==> config.mk <==
export PLATFORM = asap7
export DESIGN_NAME = udp_rx_parser
export DESIGN_NICKNAME = d
export VERILOG_FILES = /design/src/rtl/udp_rx_parser.sv
export SDC_FILE = /design/constraint.sdc
export NUM_CORES = 1
export LEC_CHECK = 0
export BUFFER_PORTS_ARGS = -buffer_cell BUFx2_ASAP7_75t_R
export CAP_MARGIN = 20
export CORE_UTILIZATION = 46
export CORNER = BC
export DETAILED_ROUTE_END_ITERATION = 6
export PLACE_DENSITY = 0.78
export SYNTH_ARGS = -nofsm -noshare
export SYNTH_HDL_FRONTEND = slang
export SYNTH_SLANG_ARGS = --single-unit
==> constraint.sdc <==
# times in ps, capacitances in fF
create_clock -name clk_156_25 -period 225 [get_ports clk_156_25]
set_input_delay 11.25 -clock clk_156_25 [delete_from_list [all_inputs] [get_ports clk_156_25]]
set_output_delay 11.25 -clock clk_156_25 [all_outputs]
set_load 2 [all_outputs]
==> src/rtl/udp_rx_parser.sv <==
// UDP receive parser: filters Ethernet/IPv4/UDP headers from the 10G MAC RX stream
// and writes the re-aligned payload into the user RX FIFO.
module udp_rx_parser #(
  parameter logic [47:0] LOCAL_MAC  = 48'h00_1C_23_17_4A_CB,
  parameter logic [31:0] LOCAL_IP   = 32'hC0A8_0002,
  parameter logic [15:0] LOCAL_PORT = 16'd8080
) (
  input  logic        clk_156_25,
  input  logic        rst,
  input  logic        avalon_st_rx_startofpacket,
  input  logic        avalon_st_rx_endofpacket,
  input  logic        avalon_st_rx_valid,
  output logic        avalon_st_rx_ready,
  input  logic [63:0] avalon_st_rx_data,
  input  logic [2:0]  avalon_st_rx_empty,
  input  logic [5:0]  avalon_st_rx_error,
  output logic [63:0] wr_data,
  output logic        wr_req,
  output logic        rx_finish,
  output logic        rx_drop,
  output logic [15:0] rx_length
);

  typedef enum logic [2:0] {IDLE, HDR, PAYLOAD, FLUSH, DROP} state_t;

  state_t      state, state_nx;
  logic [2:0]  beat, beat_nx, hdr_beat;
  logic [15:0] bytes_left, bytes_left_nx, len, len_nx, take, bl_after, rx_length_nx;
  logic [47:0] hold, hold_nx;
  logic        first, first_nx, err, err_nx;
  logic [63:0] wr_data_nx, d;
  logic        wr_req_nx, rx_finish_nx, rx_drop_nx;
  logic        acc, sop, eop, hdr_pass, wr_now, bad_eop;
  logic        unused_empty;

  assign unused_empty = ^avalon_st_rx_empty;
  assign d        = avalon_st_rx_data;
  assign sop      = avalon_st_rx_startofpacket;
  assign eop      = avalon_st_rx_endofpacket;
  assign acc      = avalon_st_rx_valid && avalon_st_rx_ready;
  assign hdr_beat = sop ? 3'd0 : beat;
  assign bad_eop  = |avalon_st_rx_error;

  // Keep the first n bytes of a word (n >= 8 keeps all of it)
  function automatic logic [63:0] keep_mask(input logic [15:0] n);
    if (n >= 16'd8) return {64{1'b1}};
    return ~({64{1'b1}} >> {n[2:0], 3'b000});
  endfunction

  // Per-beat header filter; a frame survives only if every header beat passes
  always_comb begin
    hdr_pass = 1'b0;
    case (hdr_beat)
      3'd0: hdr_pass = (d[63:16] == LOCAL_MAC) || (d[63:16] == {48{1'b1}});
      3'd1: hdr_pass = (d[31:16] == 16'h0800) && (d[15:8] == 8'h45);
      3'd2: hdr_pass = (d[7:0] == 8'd17);
      3'd3: hdr_pass = (d[15:0] == LOCAL_IP[31:16]);
      3'd4: hdr_pass = (d[63:48] == LOCAL_IP[15:0]) && (d[31:16] == LOCAL_PORT) &&
                       (d[15:0] >= 16'd8);
      default: hdr_pass = 1'b0;
    endcase
  end

  // Payload byte accounting for the current beat
  always_comb begin
    take     = (bytes_left > 16'd8) ? 16'd8 : bytes_left;
    wr_now   = !first && (bytes_left != 16'd0);
    bl_after = wr_now ? (bytes_left - take) : bytes_left;
  end

  always_ff @(posedge clk_156_25) begin
    if (rst) state <= IDLE;
    else     state <= state_nx;
  end

  always_comb begin
    state_nx = state;
    if (state == FLUSH) begin
      state_nx = IDLE;
    end else if (acc) begin
      if (sop) begin
        state_nx = eop ? IDLE : (hdr_pass ? HDR : DROP);
      end else begin
        case (state)
          HDR: begin
            if (eop)                state_nx = IDLE;
            else if (!hdr_pass)     state_nx = DROP;
            else if (beat == 3'd4)  state_nx = PAYLOAD;
          end
          PAYLOAD: begin
            if (eop) state_nx = (bl_after != 16'd0 && bl_after <= 16'd6) ? FLUSH : IDLE;
          end
          DROP:    if (eop) state_nx = IDLE;
          default: state_nx = state;
        endcase
      end
    end
  end

  always_comb begin
    wr_req_nx     = 1'b0;
    rx_finish_nx  = 1'b0;
    rx_drop_nx    = 1'b0;
    wr_data_nx    = wr_data;
    rx_length_nx  = rx_length;
    beat_nx       = beat;
    bytes_left_nx = bytes_left;
    len_nx        = len;
    hold_nx       = hold;
    first_nx      = first;
    err_nx        = err;
    if (state == FLUSH) begin
      wr_req_nx  = 1'b1;
      wr_data_nx = {hold, 16'h0000} & keep_mask(bytes_left);
      if (err) begin
        rx_drop_nx = 1'b1;
      end else begin
        rx_finish_nx = 1'b1;
        rx_length_nx = len;
      end
    end else if (acc) begin
      if (sop) begin
        beat_nx    = 3'd1;
        rx_drop_nx = eop;
      end else begin
        case (state)
          HDR: begin
            beat_nx    = beat + 3'd1;
            rx_drop_nx = eop;
            if (beat == 3'd4) begin
              len_nx        = d[15:0] - 16'd8;
              bytes_left_nx = d[15:0] - 16'd8;
              first_nx      = 1'b1;
            end
          end
          PAYLOAD: begin
            first_nx      = 1'b0;
            hold_nx       = d[47:0];
            bytes_left_nx = bl_after;
            if (wr_now) begin
              wr_req_nx  = 1'b1;
              wr_data_nx = {hold, d[63:48]} & keep_mask(bytes_left);
            end
            if (eop) begin
              err_nx = bad_eop;
              if (bl_after == 16'd0 && !bad_eop) begin
                rx_finish_nx = 1'b1;
                rx_length_nx = len;
              end else if (bl_after == 16'd0 || bl_after > 16'd6) begin
                rx_drop_nx = 1'b1;
              end
            end
          end
          DROP:    rx_drop_nx = eop;
          default: rx_drop_nx = 1'b0;
        endcase
      end
    end
  end

  always_ff @(posedge clk_156_25) begin
    if (rst) begin
      avalon_st_rx_ready <= 1'b1;
      wr_data    <= '0;
      wr_req     <= 1'b0;
      rx_finish  <= 1'b0;
      rx_drop    <= 1'b0;
      rx_length  <= '0;
      beat       <= '0;
      bytes_left <= '0;
      len        <= '0;
      hold       <= '0;
      first      <= 1'b0;
      err        <= 1'b0;
    end else begin
      avalon_st_rx_ready <= (state_nx != FLUSH);
      wr_data    <= wr_data_nx;
      wr_req     <= wr_req_nx;
      rx_finish  <= rx_finish_nx;
      rx_drop    <= rx_drop_nx;
      rx_length  <= rx_length_nx;
      beat       <= beat_nx;
      bytes_left <= bytes_left_nx;
      len        <= len_nx;
      hold       <= hold_nx;
      first      <= first_nx;
      err        <= err_nx;
    end
  end

endmodule

Word-level counts from Yosys, hierarchy flattened
Index checks and enable logic that the tools add are counted.
{"block": "word_totals", "inputBits": 78, "elab_cells": 149, "reg_bits": 172, "out_inout_bits": 84}
{"block": "op_classes", "n_eq_ne": 21, "shifts": 1, "muxes": 70, "bitwise_logic": 5, "reduce_logical": 31, "magnitude_cmp": 5, "addsub": 3}
{"op": "two-way mux 64 bit", "count": 14}
{"op": "two-way mux 16 bit", "count": 10}
{"op": "AND 64 bit", "count": 2}
{"op": "inverter 64 bit", "count": 1}
{"op": "right shift 64 x 6 -> 64 bit (first input constant)", "count": 1}
{"op": "equality test 48 x 37 -> 1 bit (second input constant)", "count": 1}
{"op": "equality test 48 bit (second input constant)", "count": 1}
{"op": "two-way mux 3 bit", "count": 13}
{"op": "greater-or-equal comparator 16 x 4 -> 1 bit (second input constant)", "count": 2}
{"op": "one-hot mux 16 bit (2 select lines)", "count": 1}
{"op": "nonzero test 16 bit", "count": 2}
{"op": "two-way mux 1 bit", "count": 27}
{"op": "equality test 16 x 12 -> 1 bit (second input constant)", "count": 1}
{"op": "equality test 16 x 13 -> 1 bit (second input constant)", "count": 1}
{"op": "equality test 16 bit (second input constant)", "count": 1}
{"op": "equality test 16 x 2 -> 1 bit (second input constant)", "count": 1}
{"op": "> comparator 16 x 3 -> 1 bit (second input constant)", "count": 1}
{"op": "> comparator 16 x 4 -> 1 bit (second input constant)", "count": 1}
{"op": "<= comparator 16 x 3 -> 1 bit (second input constant)", "count": 1}
{"op": "zero test 16 bit", "count": 1}
{"op": "subtractor 16 bit", "count": 1}
{"op": "subtractor 16 x 4 -> 16 bit (second input constant)", "count": 1}
{"op": "AND reduction 5 bit", "count": 3}
{"op": "nonzero test 2 bit", "count": 7}
{"op": "other kinds (23)", "count": 41}

Logic depth before layout (Yosys ltp)
Gate-level depths: netlist (run 1).
{"block": "logic_depth", "depth_word": 19, "ltp_mapped": 11, "mapped_depth_nobuf": 7}

Worst setup path after synthesis (run 1)
OpenSTA, ideal clock, no wires.
{"block": "synth_path", "path_type": "flip-flop to flip-flop", "from": "register bytes_left[9]", "to": "register rx_length[5]", "setup_time_ps": 15.2, "path_stages_with_launch": 9, "path_slack_ps": -18.2, "t_required_ps": 209.8, "t_arrival_ps": 228.0, "path_buffers": 1, "cell_sequence": "DFFHQNx1 -> AND5x1 -> AND4x1 -> AO21x2 -> AO221x1 -> OAI21x1 -> BUFx6f -> NAND2x1 -> OA211x2"}
{"block": "synth_via", "elab_chain_cells": 8}
{"item": "start: declaration", "line": "28", "text": "logic [15:0] bytes_left, bytes_left_nx, len, len_nx, take, bl_after, rx_length_nx;"}
{"item": "start signal: assignment", "line": "183", "text": "bytes_left <= bytes_left_nx;"}
{"item": "> comparator 16 x 4 -> 1 bit", "line": "66", "text": "take = (bytes_left > 16'd8) ? 16'd8 : bytes_left;"}
{"item": "two-way mux 16 bit", "line": "66"}
{"item": "subtractor 16 bit", "line": "68", "text": "bl_after = wr_now ? (bytes_left - take) : bytes_left;"}
{"item": "two-way mux 16 bit (*)", "line": "68"}
{"item": "zero test 16 bit (*)", "line": "146", "text": "if (bl_after == 16'd0 && !bad_eop) begin"}
{"item": "logical AND 1 bit (*)", "line": "146"}
{"item": "nonzero test 2 bit (no source line) (*)"}
{"item": "AND reduction 6 bit (no source line) (*)"}
{"item": "end signal: assignment", "line": "181", "text": "rx_length <= rx_length_nx;"}
{"item": "end: declaration", "line": "21", "text": "output logic [15:0] rx_length"}
Mark *: on every way between the ends. The rest lies on a longest branch, timed or not.
A chain may end at the register's enable or synchronous reset.

Worst setup path after layout (run 1)
{"block": "layout_path", "from": "register bytes_left[7]", "to": "register rx_length[3]"}
The elaborated chain is that of the path after synthesis.

==> metrics, run 1 <==
outcome finished with violations; violated checks setup timing; tightest slew margin relative to the limit 0.7842; setup repair after global routing missed its margin true; full die area approximately 330 um2; register bit total from synthesis around 170; pin count of the biggest net entering global routing 40; Post-Place Cells between 1,000 and 1,500; most frequent cells in the layout BUFx2_ASAP7_75t_R, DFFHQNx1_ASAP7_75t_R, INVx1_ASAP7_75t_R, NAND2x1_ASAP7_75t_R, OA211x2_ASAP7_75t_R; core outline area 255.5 um2; per-cell via count in the routed design 7.151; total CTS buffers 17; count of mapped cells out of synthesis 887; count of antenna-violating nets left after detailed routing 0; Final Setup Violations 40; fraction of synthesis flops using an asynchronous set or reset pin 0; kind of start point of the critical path flop; area growth from synthesis to final layout 35.70%; leakage dissipation 112.7 nW; number of detailed-routing iterations run before antenna repair 4; share of layout cells above drive strength 1 0.5114; die height roughly 18 um; number of H-tree levels 4; leading area contributor after synthesis DFFHQNx1_ASAP7_75t_R; global-route wire length before repair between 4000 and 5000 um; clock-pin slew on the worst setup and hold paths around 15 ps; GR Overflow Total 0; GR Util All Layers 0.1159; most common library cell in the layout ignoring fill and taps BUFx2_ASAP7_75t_R; Setup Skew between 6 and 7 ps; Post-Place Cell Area roughly 140 um2; nets in the synthesized netlist ~970; number of top-level pins between 150 and 200; clock tree from TritonCTS done; post-route total power around 2.6 mW; DR DRC count 0; number of diodes added for antenna fixing 0; fin worst setup slack -6.948 ps; Min Clock Period, post-route between 200 and 250 ps; number of slew-limit violations in the final report 0; share of the core filled with cells in the final layout 0.6305; starting density of the core 0.4646; Period Utilization, post-route 1.031; count of non-filler cells in the finished layout between 1,000 and 1,500; slew at the pin closest to its max-slew limit ~69 ps; warning count from the yosys run 1; critical path type flop to flop; maximum frequency from static timing analysis about 4300 MHz; clock latency on the worst-skew pair between 60 and 70 ps; Placer Congestion roughly 0.6; maximum vdd drop 8947 uV; Clock Root Buffer BUFx4_ASAP7_75t_R; Final Hold Viols 0; via count of the first global-routing pass approximately 9,600; Design Area, Final approximately 160 um2; clock buffer depth 2; area of the mapped netlist 118.7 um2; share of the synthesized area in the top cell type 0.4225; maxcap violations 0; Critical Path End Type flop; CTS sink cnt roughly 170; HPWL after detailed placement 2099 um; highest net fanout along the worst path 19; detail-routed net length per standard cell 2.228 um; required time of the critical path about 290 ps; filler instances roughly 1,100; sequential share of the synthesized area 0.4225; final-stage net count 1,377; largest cells by area after synthesis DFFHQNx1_ASAP7_75t_R, OA211x2_ASAP7_75t_R, NAND2x1_ASAP7_75t_R; number of distinct library cells after synthesis 43; synthesized area per cell roughly 0.13 um2; type of the most critical hold path primary input to flop; total detailed-routing wirelength 3186 um; power per unit of standard cell area 16,040 nW/um2; via total after detailed routing 10,230; std cell rows 59; main flop type after synthesis DFFHQNx1_ASAP7_75t_R; data arrival at the endpoint of the critical path ~300 ps; port buffer count approximately 160; number of design-rule violations left by the first detailed-router iteration ~220; tightest hold margin about 0.69 ps; x dimension of the die 18.06 um
cells by family (layout without fill, tap and decap cells):
logic type,Yosys count,in the layout,synth area share
simple gates,299,299,0.2380
compound gates,235,235,0.2416
buf+inv,174,599,0.08831
flops,172,172,0.4225
xor+xnor,7,7,0.009580
layout make-up:
cell class / count / area (um2) / share of cell area
clock inverters: 12 / 3.003 / 0.01864
clock buffers: 20 / 4.476 / 0.02779
repair buffers: 449 / 35.90 / 0.2228
well taps: 118 / 3.441 / 0.02136
flip-flops and latches: 172 / 50.23 / 0.3118
inverters: 118 / 5.205 / 0.03231
multi-input cells: 541 / 58.84 / 0.3653
synth_stat cells (3+ instances only):
cell and n:
OR3x1_ASAP7_75t_R 15, AO21x1_ASAP7_75t_R 30, INVx1_ASAP7_75t_R 116, AOI21x1_ASAP7_75t_R 12
AND4x1_ASAP7_75t_R 23, NOR3x1_ASAP7_75t_R 6, OA31x2_ASAP7_75t_R 3, OA211x2_ASAP7_75t_R 79
AO221x1_ASAP7_75t_R 3, BUFx3_ASAP7_75t_R 13, AND2x2_ASAP7_75t_R 15, AND4x2_ASAP7_75t_R 5
DFFHQNx1_ASAP7_75t_R 172, OR5x1_ASAP7_75t_R 4, BUFx12f_ASAP7_75t_R 3, OA21x2_ASAP7_75t_R 37
OR2x2_ASAP7_75t_R 15, NOR2x1_ASAP7_75t_R 51, AND5x1_ASAP7_75t_R 14, BUFx2_ASAP7_75t_R 33
AOI221x1_ASAP7_75t_R 4, NAND2x1_ASAP7_75t_R 96, XOR2x2_ASAP7_75t_R 4, AND3x1_ASAP7_75t_R 37
BUFx6f_ASAP7_75t_R 5, OAI22x1_ASAP7_75t_R 49, OAI21x1_ASAP7_75t_R 11, OR4x1_ASAP7_75t_R 9
worst paths after layout:
kind                              start                        end  slack [ps]  cells past startpoint
max reg2reg  bytes_left[7]$_SDFFE_PP0P_  rx_length[3]$_SDFFE_PP0P_          -7                      8
max          bytes_left[7]$_SDFFE_PP0P_  rx_length[3]$_SDFFE_PP0P_          -7                      8
min               avalon_st_rx_data[12]      hold[12]$_SDFFE_PP0P_         0.7                      4
min reg2reg       hold[18]$_SDFFE_PP0P_   wr_data[34]$_SDFFE_PP0P_          33                      1
metal layers:
| metal | vias up | routed length [um] | GRT usage |
|---|---|---|---|
| M1 | 3901 | - | - |
| M2 | 5436 | 1075 | 0.2551 |
| M3 | 775 | 1635 | 0.2503 |
| M4 | 112 | 364 | 0.02854 |
| M5 | 2 | 107 | 0.02690 |
| M6 | 0 | 2 | 0 |
| M7 | - | 0 | 0 |
stage by stage:
stage          setup TNS [ps]  setup WS (ps)
3_3_place_gp           -290.7         -10.91
5_1_grt                -195.7         -10.19
6_report               -118.6         -6.948
2_1_floorplan          -761.3         -13.35
4_1_cts               -0.3993        -0.3993
3_5_place_dp           -419.0         -13.64
where the power goes:
part	total (mW)	switching [mW]	internal, mW
clock	1.18	0.555	0.626
sequential	1.17	0.00565	1.16
combinational	0.236	0.117	0.119
critical path: stages, from the launching register on:
cell	delay (ps)
DFFHQNx1_ASAP7_75t_R	46
AND4x2_ASAP7_75t_R	42
AND4x1_ASAP7_75t_R	27
OAI21x1_ASAP7_75t_R	9
OR3x2_ASAP7_75t_R	26
OAI21x1_ASAP7_75t_R	17
BUFx6f_ASAP7_75t_R	23
NAND2x1_ASAP7_75t_R	8
OA211x2_ASAP7_75t_R	25
state kept, by name, indices dropped and copies added (netlist names):
name / flops
avalon_st_rx_ready: 1
beat: 3
bytes_left: 16
err: 1
first: 1
hold: 48
len: 16
rx_drop: 1
rx_finish: 1
rx_length: 16
state: 3
wr_data: 64
wr_req: 1
repair_timing:
action                                  CTS  global route
hold endpoints to repair                 84             1
pin swaps                                 2            31
setup buffers                             3             4
endpoints found under the setup margin   50           102
gates cloned                              0             1
hold buffers                            197             1
resized for setup                         1            18
Note: power is estimated with default switching activity, not from simulation.
==> run 2: changes to the inputs <==
--- a/config.mk
+++ b/config.mk
@@ -11,6 +11,7 @@
 export CORNER = BC
 export DETAILED_ROUTE_END_ITERATION = 6
 export PLACE_DENSITY = 0.78
+export SKIP_LAST_GASP = 1
 export SYNTH_ARGS = -nofsm -noshare
 export SYNTH_HDL_FRONTEND = slang
 export SYNTH_SLANG_ARGS = --single-unit
==> metrics, run 2 (same netlist as run 1, synthesis figures left out) <==
outcome finished with violations; violated checks setup timing; GR Overflow Total 0 (unchanged); via total after detailed routing 10,170 (-0.52%); CTS sink cnt 172 (unchanged); setup repair after global routing missed its margin true; final-stage net count 1,377 (unchanged); number of diodes added for antenna fixing 0 (unchanged); Clock Root Buffer BUFx4_ASAP7_75t_R; tightest slew margin relative to the limit 0.7810 (-0.003176); required time of the critical path 288 ps (about the same); number of top-level pins 162 (unchanged); kind of start point of the critical path flop; FF-to-FF Start bytes_left[7]$_SDFFE_PP0P_; DR DRC count 0 (unchanged); most common library cell in the layout ignoring fill and taps BUFx2_ASAP7_75t_R; most frequent cells in the layout BUFx2_ASAP7_75t_R, DFFHQNx1_ASAP7_75t_R, INVx1_ASAP7_75t_R, NAND2x1_ASAP7_75t_R, OA211x2_ASAP7_75t_R; std cell rows 59 (unchanged); number of design-rule violations left by the first detailed-router iteration 273 (+25%); type of the most critical hold path primary input to flop; maxcap violations 0 (unchanged); pin count of the biggest net entering global routing 40 (unchanged); routed wl M3 1635 um (unchanged); post-route total power 2.583 mW (about the same); core outline area 255.5 um2 (unchanged); number of H-tree levels 4 (unchanged); global-route wire length before repair 4862 um (unchanged); GR Util All Layers 0.1159 (unchanged); clock latency on the worst-skew pair 66 ps (about the same); path depth of the worst reg2reg path 8 (unchanged); per-cell via count in the routed design 7.114 (-0.52%); critical path type flop to flop; total detailed-routing wirelength 3181 um (-0.16%); leakage dissipation 112.7 nW (about the same); number of slew-limit violations in the final report 0 (unchanged); die height 18.06 um (unchanged); count of non-filler cells in the finished layout 1,430 (unchanged); register with the most flip-flops wr_data; via count of the first global-routing pass 9,568 (unchanged); total CTS buffers 17 (unchanged); Top Metal Used M5; Setup Skew 6.764 ps (+0.06434 ps); slew at the pin closest to its max-slew limit 70.09 ps (+1.016 ps); HPWL after detailed placement 2099 um (unchanged); launch point of the worst path bytes_left[7]$_SDFFE_PP0P_; Post-Place Cells 1,192 (unchanged); routed length on M4 361 um (-0.82%); Post-Place Cell Area 137.3 um2 (unchanged); clock tree from TritonCTS done; reg-to-reg slack, setup -7 ps (about the same); highest net fanout along the worst path 19 (unchanged); data arrival at the endpoint of the critical path 295 ps (about the same); Final Hold Viols 0 (unchanged); startpoint of the lowest-slack hold path avalon_st_rx_data[12]; starting density of the core 0.4646 (unchanged); share of the core filled with cells in the final layout 0.6305 (about the same); x dimension of the die 18.06 um (unchanged); maximum frequency from static timing analysis 4315 MHz (about the same); fin worst setup slack -6.728 ps (+0.2193 ps); number of flip-flops under the largest register name 64 (unchanged); top flop regs wr_data x64, hold x48; maximum vdd drop 8952 uV (about the same); power per unit of standard cell area 16,040 nW/um2 (about the same); area growth from synthesis to final layout 35.69% (about the same); Hold Path Cell Cnt 4 (unchanged); share of layout cells above drive strength 1 0.5107 (-0.0007622); count of antenna-violating nets left after detailed routing 0 (unchanged); Period Utilization, post-route 1.030 (about the same); full die area 326.3 um2 (unchanged); number of detailed-routing iterations run before antenna repair 4 (unchanged); Min Clock Period, post-route 231.7 ps (-0.2193 ps); clock buffer depth 2 (unchanged); port buffer count 158 (unchanged); Placer Congestion 0.5994 (unchanged); detail-routed net length per standard cell 2.224 um (-0.16%); clock-pin slew on the worst setup and hold paths 15 ps (about the same); Final Setup Violations 19 (-53%); wire length the detailed router placed on M2 1078 um (+0.28%); Design Area, Final 161.1 um2 (about the same); Critical Path End Type flop
## run 2: cell types whose count changed in the layout (fill, tap and decap cells not counted)
| cell | before | now |
|---|---|---|
| AND3x2_ASAP7_75t_R | 2 | 1 |
| AND3x1_ASAP7_75t_R | 36 | 37 |
## run 2: critical path: stages, from the launching register on
cell and delay, ps:
DFFHQNx1_ASAP7_75t_R 46, AND4x2_ASAP7_75t_R 41, AND4x1_ASAP7_75t_R 27, OAI21x1_ASAP7_75t_R 9
OR3x2_ASAP7_75t_R 26, OAI21x1_ASAP7_75t_R 17, BUFx6f_ASAP7_75t_R 23, NAND2x1_ASAP7_75t_R 8
OA211x2_ASAP7_75t_R 25
## run 2: what timing repair did
| action | CTS | global route |
|---|---|---|
| setup buffers | 3 | 4 |
| endpoints found under the hold margin | 84 | 1 |
| endpoints found under the setup margin | 50 | 102 |
| resized for setup | 1 | 17 |
| hold buffers | 197 | 1 |
| gates cloned | 0 | 1 |
| pin swaps | 1 | 29 |
## run 2: metrics by stage
step	TNS, ps	setup WS, ps	hold WS (ps)
CTS	-0.7045	-0.3993	0.1697
floorplan	-761.3	-13.35	16.19
global route	-203.8	-10.19	0.05550
finish	-87.38	-6.728	0.6241
global placement	-290.7	-10.91	30.30
detailed placement	-419.0	-13.64	30.43
## run 2: worst paths after layout
check | end
worst max-delay path | rx_length[3]$_SDFFE_PP0P_
worst min-delay path | hold[12]$_SDFFE_PP0P_
worst max register to register | rx_length[3]$_SDFFE_PP0P_
worst min register to register | wr_data[43]$_SDFFE_PP0P_
## run 2: final cells by class
type	instances	area, um2
clock buffers	20	4.476
clock inverters	12	3.003
fillers	1133	94.41
inverters	118	5.205
multi-input cells	541	58.83
flip-flops and latches	172	50.23
well taps	118	3.441
repair buffers	449	35.90
## run 2: report_power, final
| part | switching, mW | internal (mW) |
|---|---|---|
| sequential | 0.00566 | 1.16 |
| combinational | 0.117 | 0.119 |
| clock | 0.555 | 0.626 |
## run 2: routing by layer
metal / GRT usage / up-vias
M7: 0 / -
M6: 0 / 0
M5: 0.02690 / 0
M4: 0.02854 / 105
M3: 0.2503 / 741
M2: 0.2551 / 5426
M1: - / 3901
==> run 3: changes to the inputs <==
--- a/config.mk
+++ b/config.mk
@@ -7,10 +7,12 @@
 export LEC_CHECK = 0
 export BUFFER_PORTS_ARGS = -buffer_cell BUFx2_ASAP7_75t_R
 export CAP_MARGIN = 20
-export CORE_UTILIZATION = 46
+export CELL_PAD_IN_SITES_DETAIL_PLACEMENT = 1
+export CELL_PAD_IN_SITES_GLOBAL_PLACEMENT = 1
+export CORE_UTILIZATION = 40
 export CORNER = BC
 export DETAILED_ROUTE_END_ITERATION = 6
-export PLACE_DENSITY = 0.78
+export PLACE_DENSITY = 0.84
 export SKIP_LAST_GASP = 1
 export SYNTH_ARGS = -nofsm -noshare
 export SYNTH_HDL_FRONTEND = slang
==> metrics, run 3 (same netlist as run 1, synthesis figures left out) <==
number of flip-flops under the largest register name 64 (unchanged); setup repair after global routing missed its margin true; std cell rows 63 (+6.8%); Crit path top cell by count OAI21x1_ASAP7_75t_R; clock-pin slew on the worst setup and hold paths 16 ps (about the same); Setup Skew 7.177 ps (+0.4137 ps); kind of start point of the critical path flop; CTS sink cnt 172 (unchanged); DR DRC count 0 (unchanged); die height 19.23 um (+6.4%); final-stage net count 1,376 (-0.073%); cell family with most CP delay simple AND/OR/NAND/NOR gates; clock buffer depth 2 (unchanged); outcome finished with violations; Clock Root Buffer BUFx4_ASAP7_75t_R; Endpoint, Worst Hold bytes_left[9]$_SDFFE_PP0P_; Critical-path top delay cell DFFHQNx1_ASAP7_75t_R; detail-routed net length per standard cell 2.620 um (+18%); full die area 369.7 um2 (+13%); number of diodes added for antenna fixing 0 (unchanged); violated checks setup timing; total CTS buffers 17 (unchanged); M2 Usage GRT 0.2507 (-0.004355); most common library cell in the layout ignoring fill and taps BUFx2_ASAP7_75t_R; maxcap violations 0 (unchanged); number of slew-limit violations in the final report 0 (unchanged); type of the most critical hold path primary input to flop; worst setup slack after placement -18.20 ps (-4.563 ps); core outline area 292.1 um2 (+14%); most frequent cells in the layout BUFx2_ASAP7_75t_R, DFFHQNx1_ASAP7_75t_R, INVx1_ASAP7_75t_R, NAND2x1_ASAP7_75t_R, OA211x2_ASAP7_75t_R; port buffer count 158 (unchanged); area growth from synthesis to final layout 35.03%; Critical Path End Type flop; share of layout cells above drive strength 1 0.5137 (+0.003070); GR peak layer M3; clock tree from TritonCTS done; M3 track demand over resource 0.2773 (+0.02697); starting density of the core 0.4064 (-0.05824); count of non-filler cells in the finished layout 1,436 (+0.42%); required time of the critical path 286 ps (-2 ps); Period Utilization, post-route 1.052 (+0.02229); data arrival at the endpoint of the critical path 298 ps (+3 ps); clock latency on the worst-skew pair 67 ps (about the same); total detailed-routing wirelength 3763 um (+18%); tightest slew margin relative to the limit 0.7257 (-0.05526); Final Setup Violations 52 (+33); critical path type flop to flop; power per unit of standard cell area 16,630 nW/um2 (+3.7%); Post-Place Cells 1,200 (+0.67%); HPWL after detailed placement 2335 um (+11%); number of top-level pins 162 (unchanged); Hold Path Cell Cnt 5 (+1); reg-to-reg slack, setup -12 ps (-5 ps); via total after detailed routing 10,380 (+2.0%); pin count of the biggest net entering global routing 42 (+5.0%); count of antenna-violating nets left after detailed routing 0 (unchanged); Min Clock Period, post-route 236.7 ps (+5.015 ps); x dimension of the die 19.23 um (+6.4%); GR Overflow Total 0 (unchanged); global-route wire length before repair 5585 um (+15%); top flop regs wr_data x64, hold x48; Critical Path Max Stage Delay 47 ps (about the same); maximum frequency from static timing analysis 4224 MHz (-2.1%); M4 usage 0.02744 (-0.001104); register with the most flip-flops wr_data; per-cell via count in the routed design 7.228 (+1.6%); buffers plus inverters on the worst setup path 1 (unchanged); leakage dissipation 111.5 nW (-1.1%); accumulated negative setup slack -248.8 ps (-161.4 ps); worst r2r dst rx_length[1]$_SDFFE_PP0P_; startpoint of the lowest-slack hold path avalon_st_rx_data[8]; number of detailed-routing iterations run before antenna repair 3 (-1); via count of the first global-routing pass 9,994 (+4.5%); Final Hold Viols 0 (unchanged); number of H-tree levels 4 (unchanged); cell chain of the critical path AND4x2, AND4x1, OAI21x1, OR3x2, OAI21x1, BUFx3, NAND2x1, OA211x2; tightest hold margin 2.513 ps (+1.889 ps); maximum vdd drop 7466 uV (-17%); FF-to-FF Start bytes_left[7]$_SDFFE_PP0P_; number of design-rule violations left by the first detailed-router iteration 206 (-25%); Post-Place Cell Area 137.4 um2 (about the same); Design Area, Final 160.3 um2 (-0.49%); fin worst setup slack -11.74 ps (-5.015 ps); highest net fanout along the worst path 7 (-12); path depth of the worst reg2reg path 8 (unchanged); Placer Congestion 0.5781 (-3.6%); slew at the pin closest to its max-slew limit 87.77 ps (+17.68 ps); GR Util All Layers 0.1221 (+0.006221)
## run 3: cell count changes in the layout (fill, tap and decap cells not counted), moves of 2 or more
cell	before	now
BUFx12f_ASAP7_75t_R	3	1
NAND2x1_ASAP7_75t_R	94	91
BUFx6f_ASAP7_75t_R	11	20
BUFx2_ASAP7_75t_R	356	358
BUFx3_ASAP7_75t_R	75	69
INVx8_ASAP7_75t_R	2	0
NAND2x2_ASAP7_75t_R	4	7
BUFx12_ASAP7_75t_R	1	3
CKINVDCx6p67_ASAP7_75t_R	4	0
CKINVDCx5p33_ASAP7_75t_R	2	0
## run 3: final cells by class
class	count	area [um2]
fill	2053	131.8
multi-input combinational	542	59.40
sequential	172	50.24
timing repair buffer	447	35.28
clock buffer	28	6.197
inverter	118	5.205
tap	126	3.674
clock inverter	3	0.2916
## run 3: worst max path at each step
stage	from	endpoint	slack (ps)	cells past startpoint
finish	bytes_left[7]$_SDFFE_PP0P_	rx_length[1]$_SDFFE_PP0P_	-12	8
CTS	bytes_left[7]$_SDFFE_PP0P_	rx_length[0]$_SDFFE_PP0P_	-8	8
detailed placement	bytes_left[7]$_SDFFE_PP0P_	rx_length[6]$_SDFFE_PP0P_	-18	8
global route	bytes_left[7]$_SDFFE_PP0P_	rx_length[1]$_SDFFE_PP0P_	-17	8
global placement	bytes_left[7]$_SDFFE_PP0P_	rx_length[6]$_SDFFE_PP0P_	-13	8
floorplan	bytes_left[4]$_SDFFE_PP0P_	wr_data[35]$_SDFFE_PP0P_	-13	10
## run 3: per-layer routing
metal | wire length (um) | vias to the layer above
M1 | - | 3898
M5 | 126 | 0
M4 | 316 | 113
M7 | 0 | -
M3 | 2010 | 643
M6 | 0 | 0
M2 | 1310 | 5725
## run 3: power by group
group	total (mW)	internal (mW)	switching, mW
Combinational	0.245	0.124	0.122
Sequential	1.17	1.16	0.00588
Clock	1.25	0.787	0.464
Total	2.66	2.07	0.591
## run 3: stage by stage
step           total power [mW]    util
4_1_cts                   2.653  0.5451
2_1_floorplan             1.307       -
6_report                  2.665  0.5488
3_5_place_dp              1.375  0.4703
5_1_grt                   2.708  0.5488
3_3_place_gp              1.374  0.4703
## run 3: tightest hold or removal path, stage by stage
cell and delay (ps):
BUFx2_ASAP7_75t_R 10, BUFx2_ASAP7_75t_R 16, OR3x1_ASAP7_75t_R 14, AO21x1_ASAP7_75t_R 18
AOI21x1_ASAP7_75t_R 9
## run 3: repair_timing
item,in CTS,in global routing
gates resized for setup,15,14
setup buffers,2,2
endpoints found under the hold margin,86,2
setup endpoints to repair,79,100
pin swaps,9,45
hold buffers,195,2
gates cloned,2,2
